## src/rtl/alu_operand_stage.sv

```systemverilog
// Operand-fetch/issue stage feeding the 32-bit ALU.
// Owns the register file, bypass muxes and the pending scoreboard.
module alu_operand_stage #(
  parameter int NREG = 8,
  parameter int DATA_W = 32,
  localparam int RW = $clog2(NREG)
) (
  input  logic              clk,
  input  logic              rst,
  input  logic              in_valid,
  output logic              in_ready,
  input  logic [3:0]        in_op,
  input  logic [RW-1:0]     in_rd,
  input  logic [RW-1:0]     in_rs1,
  input  logic [RW-1:0]     in_rs2,
  input  logic              in_use_imm,
  input  logic [11:0]       in_imm,
  output logic              out_valid,
  input  logic              out_ready,
  output logic [3:0]        alu_sel,
  output logic [DATA_W-1:0] op_a,
  output logic [DATA_W-1:0] op_b,
  output logic [RW-1:0]     out_rd,
  input  logic              wb_en,
  input  logic [RW-1:0]     wb_rd,
  input  logic [DATA_W-1:0] wb_data,
  output logic              busy
);

  logic [DATA_W-1:0] regs [NREG];
  logic [NREG-1:0]   pend;
  logic [NREG-1:0]   wb_hot;
  logic [NREG-1:0]   set_hot;
  logic [NREG-1:0]   pend_eff;
  logic [DATA_W-1:0] src1;
  logic [DATA_W-1:0] src2;
  logic [DATA_W-1:0] imm_ext;
  logic              haz1;
  logic              haz2;
  logic              haz_rd;
  logic              hazard;
  logic              accept;

  assign imm_ext  = {{(DATA_W-12){in_imm[11]}}, in_imm};
  assign wb_hot   = wb_en ? (NREG'(1) << wb_rd) : '0;
  assign pend_eff = pend & ~wb_hot;

  always_comb begin
    src1 = '0;
    if (in_rs1 != '0) begin
      if (wb_en && wb_rd == in_rs1) src1 = wb_data;
      else                          src1 = regs[in_rs1];
    end
  end

  always_comb begin
    src2 = '0;
    if (in_use_imm) begin
      src2 = imm_ext;
    end else if (in_rs2 != '0) begin
      if (wb_en && wb_rd == in_rs2) src2 = wb_data;
      else                          src2 = regs[in_rs2];
    end
  end

  assign haz1   = (in_rs1 != '0) && pend_eff[in_rs1];
  assign haz2   = !in_use_imm && (in_rs2 != '0) && pend_eff[in_rs2];
  assign haz_rd = (in_rd != '0) && pend_eff[in_rd];
  assign hazard = haz1 || haz2 || haz_rd;

  assign in_ready = !rst && (!out_valid || out_ready) && !hazard;
  assign accept   = in_valid && in_ready;
  assign set_hot  = (accept && in_rd != '0) ? (NREG'(1) << in_rd) : '0;
  assign busy     = |pend;

  always_ff @(posedge clk) begin
    if (rst) begin
      out_valid <= 1'b0;
      alu_sel   <= '0;
      op_a      <= '0;
      op_b      <= '0;
      out_rd    <= '0;
      pend      <= '0;
      for (int i = 0; i < NREG; i++) regs[i] <= '0;
    end else begin
      if (wb_en && wb_rd != '0) regs[wb_rd] <= wb_data;
      // OR-ing the new set after the clear lets a same-cycle issue win
      pend <= (pend & ~wb_hot) | set_hot;
      if (accept) begin
        out_valid <= 1'b1;
        alu_sel   <= in_op;
        out_rd    <= in_rd;
        // ALU computes B - A for sub, so swap to get rs1 - rs2
        if (in_op == 4'b0001) begin
          op_a <= src2;
          op_b <= src1;
        end else begin
          op_a <= src1;
          op_b <= src2;
        end
      end else if (out_ready) begin
        out_valid <= 1'b0;
      end
    end
  end

endmodule
```

## config.mk

```make
export PLATFORM = ihp-sg13g2
export DESIGN_NAME = alu_operand_stage
export DESIGN_NICKNAME = d
export VERILOG_FILES = /design/src/rtl/alu_operand_stage.sv
export SDC_FILE = /design/constraint.sdc
export NUM_CORES = 1
export LEC_CHECK = 0
export ABC_AREA = 1
export BUFFER_PORTS_ARGS = -buffer_cell sg13g2_buf_2
export CAP_MARGIN = 20
export CORE_MARGIN = 22
export CORE_UTILIZATION = 30
export DETAILED_ROUTE_END_ITERATION = 10
export PLACE_DENSITY = 0.54
export REMOVE_ABC_BUFFERS = 1
export SKIP_LAST_GASP = 1
export SLEW_MARGIN = 10
export SYNTH_ARGS = -nofsm -noshare
export SYNTH_HDL_FRONTEND = slang
export SYNTH_SLANG_ARGS = --single-unit
```

## constraint.sdc

```tcl
create_clock -name clk -period 3.1 [get_ports clk]
set_input_delay 0.62 -clock clk [delete_from_list [all_inputs] [get_ports clk]]
set_output_delay 0.62 -clock clk [all_outputs]
set_load 0.01 [all_outputs]
```

# Word-level counts from Yosys, hierarchy flattened
# Memories as Yosys holds them, arrays and structs flattened.
# Cells that the tools add are included.
[totals]
out_inout_bits = 74
mem_bits_rw = 256
mem_bits_ro = 0
n_memories = 1
in_bits = 66
latchBits = 0
regBits = 80
elab_cells = 68
[classes]
n_lt_le_gt_ge = 3
reduce_logical = 25
n_eq_ne = 3
mul = 0
n_div = 0
muxes = 25
n_addsub = 0
shifts = 2
bitwise_logic = 3
[memory_table]
columns = ["name", "words", "word_bits", "read_ports", "rd_clocked_by_memory_dff", "wr", "line_no", "rtl"]
rows = [
  ["regs", 8, 32, 2, 0, 8, "30", "logic [DATA_W-1:0] regs [NREG];"],
]
[op_table]
columns = ["operator", "count"]
rows = [
  ["$mux W32", 8],
  ["$reduce_or A32 Y1", 1],
  ["$mux W8", 2],
  ["$shl A1 B3 Y8 const A", 2],
  ["$lt A3 B4 Y1 const B", 3],
  ["$reduce_bool A3 Y1", 4],
  ["$logic_and A1 B1 Y1", 11],
  ["$mux W1", 11],
  ["$bmux W1 S3", 3],
  ["$and A8 B8 Y8", 1],
  ["$not A8 Y8", 1],
  ["$or A8 B8 Y8", 1],
  ["$reduce_or A8 Y1", 1],
  ["$eq A3 B3 Y1", 2],
  ["$eq A4 B1 Y1 const B", 1],
  ["$logic_not A1 Y1", 4],
  ["$logic_or A1 B1 Y1", 3],
  ["$mux W3", 1],
  ["$reduce_bool A2 Y1", 1],
]

# Depth between registers and ports, before layout
# Gate-level depths: netlist of run 1.
[logic_depth]
word_depth = 15
depth_mapped = 17
ltp_nobuf = 13

# Worst setup path after synthesis of run 1
# OpenSTA, ideal clock, no wires.
[synth_timing]
kind = "input -> output"
start = "in wb_rd[1]"
end = "out in_ready"
slack_ps = 1166
path_buffers = 2
arrival_time_ps = 1314
path_stages = 11
required_ps = 2480
path_cell_list = "buf_8 > nor2_2 > nand3_1 > buf_4 > nand3_1 > o21ai_1 > nor2_1 > nor2_1 > nor2_2 > nand2_2 > nor2_1"
[synth_between]
elab_chain_len = 11
word_cells_on_any_way = 17
cone_classes = "shift (1); mux (7); bitwise (2); reduce/logical (7)"
[synth_lines]
columns = ["element", "line_no", "rtl"]
rows = [
  ["from (decl)", "25", "input logic [RW-1:0] wb_rd,"],
  ["$shl A1 B3 Y8 *", "45", "assign wb_hot = wb_en ? (NREG'(1) << wb_rd) : '0;"],
  ["$mux W8 *", "45", ""],
  ["$not A8 Y8 *", "46", "assign pend_eff = pend & ~wb_hot;"],
  ["$and A8 B8 Y8 *", "46", ""],
  ["$bmux W1 S3 (on tied branches)", "66, 67", ""],
  ["$mux W1 (on tied branches)", "66, 67", ""],
  ["$logic_and A1 B1 Y1 (on tied branches)", "66, 67", ""],
  ["$logic_or A1 B1 Y1", "69", "assign hazard = haz1 || haz2 || haz_rd;"],
  ["$logic_or A1 B1 Y1 *", "69", ""],
  ["$logic_not A1 Y1 *", "71", "assign in_ready = !rst && (!out_valid || out_ready) && !hazard;"],
  ["$logic_and A1 B1 Y1 *", "71", ""],
  ["to (decl)", "11", "output logic in_ready,"],
]
# Every way passes the cells marked *; elsewhere a longest branch is shown, timed or not. The select of a mux whose other input is x is not followed.

# Worst setup path after layout of run 1
[layout_timing]
start = "in wb_en"
end = "reg op_b[1]"
[layout_between]
elab_chain_len = 11
word_cells_on_any_way = 25
cone_classes = "mux (13); bitwise (2); reduce/logical (10)"
[layout_lines]
columns = ["element", "line_no", "rtl"]
rows = [
  ["from (decl)", "24", "input logic wb_en,"],
  ["$mux W8", "45", ""],
  ["$not A8 Y8", "46", ""],
  ["$and A8 B8 Y8", "46", ""],
  ["$bmux W1 S3 (on tied branches)", "66, 67", ""],
  ["$mux W1 (on tied branches)", "66, 67", ""],
  ["$logic_and A1 B1 Y1 (on tied branches)", "66, 67", ""],
  ["$logic_or A1 B1 Y1 (2 in a row)", "69", ""],
  ["$logic_not A1 Y1", "71", ""],
  ["$logic_and A1 B1 Y1", "71", ""],
  ["$logic_and A1 B1 Y1", "72", "assign accept = in_valid && in_ready;"],
  ["to (signal assigned)", "96", "op_b <= src1;"],
  ["to (signal assigned)", "99", "op_b <= src2;"],
  ["to (decl)", "22", "output logic [DATA_W-1:0] op_b,"],
]
# Several ways; a longest one is shown, not always the timed one. The select of a mux whose other input is x is not followed.
# A chain may end at the register's enable or synchronous reset.

==> flow_summary_export.csv, run 1 <==
group,metric,value,unit
die,start_util,30.3,%
drt,drtAntennaViolNets,0,
place,routabilityCongestion,0.515,
synthesis,syn_area,0.0331,mm²
setup_path,critPathCaptureType,"flop",
die,die_area,0.142,mm²
setup_path,timing.critical_path.cells,"buf_2, buf_2, nand4_1, nand2_2, nor2b_1, nor3_1, nand2_1, nand2_1, nand2_2, nor3_2, buf_2, buf_1, buf_1, nand2_1, a21oi_1",
drt,routedWlPerCell,32.3,µm
place,dp.cells,2861,
synthesis,ys_seq_area_share,44.9,%
setup_path,cp_slowest_cell,"buf_2",
synthesis,postSynthCellCount,2387,
power,peakVddDrop,4930,µV
global_routing,grt_max_degree,9,
die,die_w,376,µm
global_routing,grt_pass1_vias,17701,
clocking,hold_buffers,0,
clocking,h-tree-depth,3,
cells_and_area,diodes,0,
die,core_area,0.109,mm²
clocking,tritoncts,"done",
drt,drc,0,
power,p_leak,4550,nW
synthesis,synth_top_area_share,44.9,%
global_routing,grt-ovfl-total,0,
timing,rsz0062_at_grt,"no",
timing,drv_fanout,0,
die,die_h,376,µm
setup_path,crit_family,"buffers and inverters",
cells_and_area,layout.cells.non_filler,2910,
cells_and_area,drive_gt1_share,13.0,%
timing,relSlewSlack,71.1,%
synthesis,synth.largest_area_cell,"dfrbpq_1",
clocking,clk_root_buffer_cell,"buf_16",
power,power.total,0.0100,W
place,hpwl,74000,µm
setup_path,worstPathArrival,2530,ps
drt,dr.pass1.iters,4,
clocking,clockBufferDepth,3,
timing,clock_skew,6.84,ps
synthesis,ys_warn_count,1,
synthesis,ys_ff_latch,304,
cells_and_area,area_growth,16.1,%
power,power_density,261,mW/mm²
drt,drt-total-wl,94100,µm
drt,first_iter_violations,1051,
die,ios,140,
cells_and_area,nets,2976,
timing,final-hold-violation-count,0,
synthesis,synth_cell_types,31,
timing,period_needed,2400,ps
min_path,hp-class,"flop to flop",
timing,max_freq,417,MHz
global_routing,grt_pass1_wl,138000,µm
run,cap_violations,0,
clocking,cts_resized,0,
die,nWellTaps,0,
place,portBuffers,139,
die,num_rows,87,
timing,period_share,77.3,%
setup_path,criticalPathCategory,"input pin to flop",
synthesis,syn_area_per_cell,13.9,µm²
setup_path,worst-path-max-fanout,8,
setup_path,worst-path-buf-inv,5,
drt,vias_per_cell,6.11,
global_routing,grt_util_all_layers,8.50,%
clocking,cts.sinks,304,
clocking,clk_latency,280,ps
setup_path,cpPeakStageDelay,240,ps
synthesis,ys_top_cells_by_area,"dfrbpq_1, o21ai_1, nand2_1, a21oi_1, nor2_1",
clocking,cts_buffers,47,
global_routing,antenna_found_initial,0,
clocking,path_clk_slew,30,ps
clocking,postCtsSetupBuffers,0,
timing,slew_violations,0,
setup_path,cp-start-kind,"input pin",
timing,final-setup-viol-count,0,
status,status,"finished clean",
drt,vias,17781,
timing,tightest_slew,725,ps
setup_path,required,3240,ps
cells_and_area,fin_util,35.2,%
==> through the flow <==
stage | hold slack [ps] | cell area (µm²) | TNS, ps | worst slack (ps)
after floorplan | 264 | 33100 | -116960 | -2580
after global placement | 279 | 36300 | 0 | 405
after detailed placement | 281 | 36300 | 0 | 396
after CTS | 289 | 38500 | 0 | 701
after global routing | 301 | 38500 | 0 | 536
final | 286 | 38500 | 0 | 705
==> power breakdown <==
group          internal [W]  switching (W)
Clock               0.00230        0.00125
Combinational      0.000290       0.000678
Sequential          0.00547      0.0000432
==> synth_stat cells, drive strengths merged <==
master	number
inv	236
nor2b	9
dfrbpq	304
a21o	10
nand2b	18
a21oi	190
a221oi	23
nand2	403
nor3	80
nor4	15
nor2	259
xor2	1
buf	224
a22oi	48
nand3	121
tiehi	1
o21ai	427
and3	1
nand4	17
==> per-layer routing <==
layer   wire, µm  vias to the layer above  GRT usage [%]  part of all wire [%]
Metal1         -                     8885              -                     -
Metal2     47500                     8179           20.9                    51
Metal3     41400                      709           13.6                    44
Metal4      5110                        8          0.259                   5.4
Metal5        98                        -              0                  0.10
==> sequential cells by signal, summed over array words and instances (netlist names) <==
signal,cells
op_b,32
out_valid,1
pend,8
regs,224
op_a,32
out_rd,3
alu_sel,4
==> layout by cell type, fill, tap and decap left out, types with 2 or more instances in the layout <==
master / Yosys / routed
a221oi_1: 23 / 23
dfrbpq_1: 304 / 304
nor2b_2: 3 / 3
inv_8: 3 / 3
buf_1: 131 / 230
nor2_2: 67 / 67
nor2b_1: 6 / 6
nor2_1: 192 / 192
o21ai_1: 427 / 427
tiehi: 1 / 304
a21o_1: 10 / 10
nand3_1: 121 / 121
buf_16: 2 / 49
nand2b_1: 18 / 18
buf_2: 52 / 162
inv_2: 8 / 8
a21oi_2: 5 / 5
nand4_1: 17 / 17
nor3_1: 14 / 14
nor4_1: 15 / 15
nor3_2: 66 / 66
a22oi_1: 48 / 48
inv_1: 224 / 224
nand2_2: 10 / 10
a21oi_1: 185 / 185
nand2_1: 393 / 393
buf_8: 22 / 2
==> cell families after synthesis <==
| family | count (synthesis) | share of synthesized area, % |
|---|---|---|
| xor+xnor | 1 | 0.0438 |
| buf+inv | 460 | 10.9 |
| simple gates | 923 | 24.1 |
| other cells | 1 | 0.0219 |
| compound gates | 698 | 19.9 |
| flops | 304 | 44.9 |
==> final timing paths <==
kind | slack [ps] | cells past startpoint | start | end
max | 700 | 15 | wb_en | op_b[1]$_SDFFE_PP0P_
min | 290 | 1 | pend[0]$_SDFF_PP0_ | pend[0]$_SDFF_PP0_
max reg2reg | 1320 | 12 | pend[3]$_SDFF_PP0_ | op_b[1]$_SDFFE_PP0P_
min reg2reg | 290 | 1 | pend[0]$_SDFF_PP0_ | pend[0]$_SDFF_PP0_
==> area by class of cell <==
type                            instances  area, µm²
Sequential cell                       304      14900
Fill cell                            7291      70700
Inverter                              236       1340
Clock buffer                           49       2220
Tie cell                              304       2210
Multi-Input combinational cell       1622      14600
Timing Repair Buffer                  395       3200
==> worst reg2reg max path: stages, from the launching register on <==
cell and delay [ps]:
dfrbpq_1 210, inv_1 40, a21oi_1 60, nand2_1 60, a21oi_1 60, nor2_1 80, a21oi_2 90, nor3_2 220
buf_2 240, buf_1 210, buf_1 200, nand2_1 80, a21oi_1 90
No activity file was read; power rests on OpenSTA's default activity.
==> run 2, diff against run 1 <==
--- a/config.mk
+++ b/config.mk
@@ -5,7 +5,7 @@
 export SDC_FILE = /design/constraint.sdc
 export NUM_CORES = 1
 export LEC_CHECK = 0
-export ABC_AREA = 1
+export ABC_AREA = 0
 export BUFFER_PORTS_ARGS = -buffer_cell sg13g2_buf_2
 export CAP_MARGIN = 20
 export CORE_MARGIN = 22
==> constraint.sdc (replaced) <==
create_clock -name clk -period 2.5 [get_ports clk]
set_input_delay 0.5 -clock clk [delete_from_list [all_inputs] [get_ports clk]]
set_output_delay 0.5 -clock clk [all_outputs]
set_load 0.01 [all_outputs]
==> flow_summary_export.csv, run 2 <==
group,metric,value,unit
power,pwr-share-seq,55.0,%
setup_path,worst-path-max-fanout,8,
synthesis,synthTopCellsByCount,"dfrbpq_1, a22oi_1, inv_1",
timing,fin_hold_ws,295,ps
global_routing,grt-busiest-layer,"Metal2",
timing,rsz0062_at_grt,"no",
die,die_h,377,µm
clocking,cts.sinks,304,
timing,tightest_slew,566,ps
timing,final-setup-viol-count,0,
cells_and_area,diodes,0,
die,num_rows,87,
drt,vias_per_cell,6.41,
setup_path,ff2ff_path_depth,10,
timing,max_freq,452,MHz
status,status,"finished clean",
synthesis,synth_top_area_share,44.7,%
power,p_leak,4550,nW
die,start_util,30.4,%
power,p_int,0.0100,W
synthesis,syn_area_per_cell,15.2,µm²
place,hpwl,78200,µm
global_routing,grt_pass1_wl,143000,µm
setup_path,reg2reg_setup_slack,880,ps
place,dp.cells,2731,
clocking,cts_buffers,47,
drt,dr.pass1.iters,5,
timing,period_share,88.5,%
min_path,hp-class,"flop to flop",
cells_and_area,final_cell_area,0.0393,mm²
power,peakVddDrop,12500,µV
clocking,cts_resized,0,
cells_and_area,top_register,"regs",
cells_and_area,nets,2846,
clocking,postCtsSetupBuffers,0,
clocking,path_clk_slew,30,ps
power,switchingPower,0.00237,W
timing,period_needed,2210,ps
power,power.total,0.0124,W
drt,drtAntennaViolNets,0,
synthesis,synth.largest_area_cell,"dfrbpq_1",
global_routing,grtUsagemetal2,20.8,%
clocking,tritoncts,"done",
clocking,clk_latency,280,ps
setup_path,r2r-end,"op_a[13]$_SDFFE_PP0P_",
die,die_area,0.142,mm²
drt,drt-total-wl,99000,µm
cells_and_area,layout.cells.non_filler,2780,
cells_and_area,area_growth,17.8,%
drt,first_iter_violations,1239,
clocking,hold_buffers,0,
clocking,clk_root_buffer_cell,"buf_16",
cells_and_area,reg_top3,"regs (224), op_a (32), op_b (32)",
run,cap_violations,0,
cells_and_area,final_cell_mix,"dfrbpq_1, tiehi, buf_1, a22oi_1, inv_1",
power,clkPwrFrac,35.6,%
synthesis,ys_seq_area_share,44.7,%
global_routing,grt_util_all_layers,8.88,%
global_routing,grt.metal3_usage,14.9,%
clocking,clockBufferDepth,3,
setup_path,rr_startpoint,"pend[4]$_SDFF_PP0_",
timing,final-hold-violation-count,0,
synthesis,ys.flop_type,"dfrbpq_1",
clocking,h-tree-depth,3,
synthesis,ys_ff_latch,304,
synthesis,synth_most_common_cell,"dfrbpq_1",
timing,relSlewSlack,77.4,%
timing,drv_fanout,0,
die,core_area,0.110,mm²
die,nWellTaps,0,
place,routabilityCongestion,0.516,
setup_path,critPathCaptureType,"primary output",
synthesis,ys_top_cells_by_area,"dfrbpq_1, a22oi_1, mux2_1, o21ai_1, inv_1",
timing,setup-tns-final,0,ps
setup_path,criticalPathCategory,"input pin to primary output",
power,power_frac_comb,9.5,%
drt,routedWlPerCell,35.6,µm
min_path,hold_start,"pend[0]$_SDFF_PP0_",
die,die_w,377,µm
place,placed_area,0.0370,mm²
place,portBuffers,139,
cells_and_area,drive_gt1_share,9.10,%
power,power.share.switching,19.1,%
synthesis,ys_warn_count,1,
global_routing,grt_pass1_vias,17753,
power,power_density,316,mW/mm²
setup_path,cp-start-kind,"input pin",
synthesis,postSynthCellCount,2199,
timing,slew_violations,0,
timing,clock_skew,7.64,ps
synthesis,synth_cell_types,36,
global_routing,grt_max_degree,9,
global_routing,metal4_usage,0.442,%
global_routing,grt-ovfl-total,0,
synthesis,syn_area,0.0333,mm²
global_routing,antenna_found_initial,0,
min_path,min_to,"pend[0]$_SDFF_PP0_",
drt,drc,0,
setup_path,worstPathArrival,1710,ps
setup_path,required,2000,ps
die,ios,140,
drt,vias,17809,
min_path,hold_depth,2,
cells_and_area,largest_reg_flops,224,
==> run 2: cell types whose count changed after synthesis, moves of 69 or more <==
cell     change
a22oi_1    +215
nor2_1      -73
nand3_1     -69
a21oi_1     -87
mux2_1     +103
o21ai_1    -237
nand2_1    -236
==> run 2: how the worst max path moves through the flow <==
| stage | from | endpoint | slack [ps] | cells past startpoint |
|---|---|---|---|---|
| final | wb_en | in_ready | 290 | 8 |
| after global routing | wb_en | in_ready | 190 | 8 |
| after CTS | wb_en | in_ready | 300 | 8 |
| after detailed placement | in_rs1[1] | op_a[9]$_SDFFE_PP0P_ | 130 | 10 |
| after global placement | in_rs1[1] | op_a[9]$_SDFFE_PP0P_ | 180 | 10 |
| after floorplan | wb_en | alu_sel[0]$_SDFFE_PP0P_ | -1080 | 7 |
==> run 2: metrics by stage <==
step / util, % / setup WS [ps]
CTS: 35.8 / 303
global route: 35.8 / 187
detailed placement: 33.8 / 130
finish: 35.8 / 287
global placement: 33.8 / 182
floorplan: - / -1080
==> run 2: kinds of logic after synthesis <==
family                 Yosys count  synth area share [%]
AND/OR/NAND/NOR                667                  17.7
multiplexers                   114                  6.87
XOR/XNOR                         6                 0.261
buffers and inverters          491                  11.4
other                            1                0.0218
AO/OA/AOI/OAI                  616                  19.0
flip-flops                     304                  44.7
==> run 2: worst max-delay path, cell delays in order <==
cell	delay [ps]
buf_2	120
nor2b_2	170
buf_1	170
a21oi_1	100
o21ai_1	120
nand4_1	150
nor4_2	190
buf_2	190
==> run 2: layout make-up <==
class	instances	area (µm²)
tie	304	2210
timing repair buffer	475	3970
fill	7178	70300
sequential	304	14900
inverter	245	1330
clock buffer	49	2220
multi-input combinational	1403	14600
==> run 2: power by group through the flow <==
| stage | clock, W | combinational, W | sequential, W |
|---|---|---|---|
| after floorplan | 0 | 0.000554 | 0.00687 |
| after global placement | 0 | 0.00115 | 0.00688 |
| after detailed placement | 0 | 0.00116 | 0.00688 |
| after CTS | 0.00445 | 0.00116 | 0.00683 |
| after global routing | 0.00462 | 0.00129 | 0.00684 |
| final | 0.00442 | 0.00117 | 0.00683 |
==> run 2: metal layers <==
| layer | part of all wire [%] | wire (µm) | up-vias |
|---|---|---|---|
| Metal1 | - | - | 8680 |
| Metal2 | 47 | 47000 | 8348 |
| Metal3 | 47 | 46100 | 773 |
| Metal4 | 5.8 | 5780 | 8 |
| Metal5 | 0.061 | 60 | - |
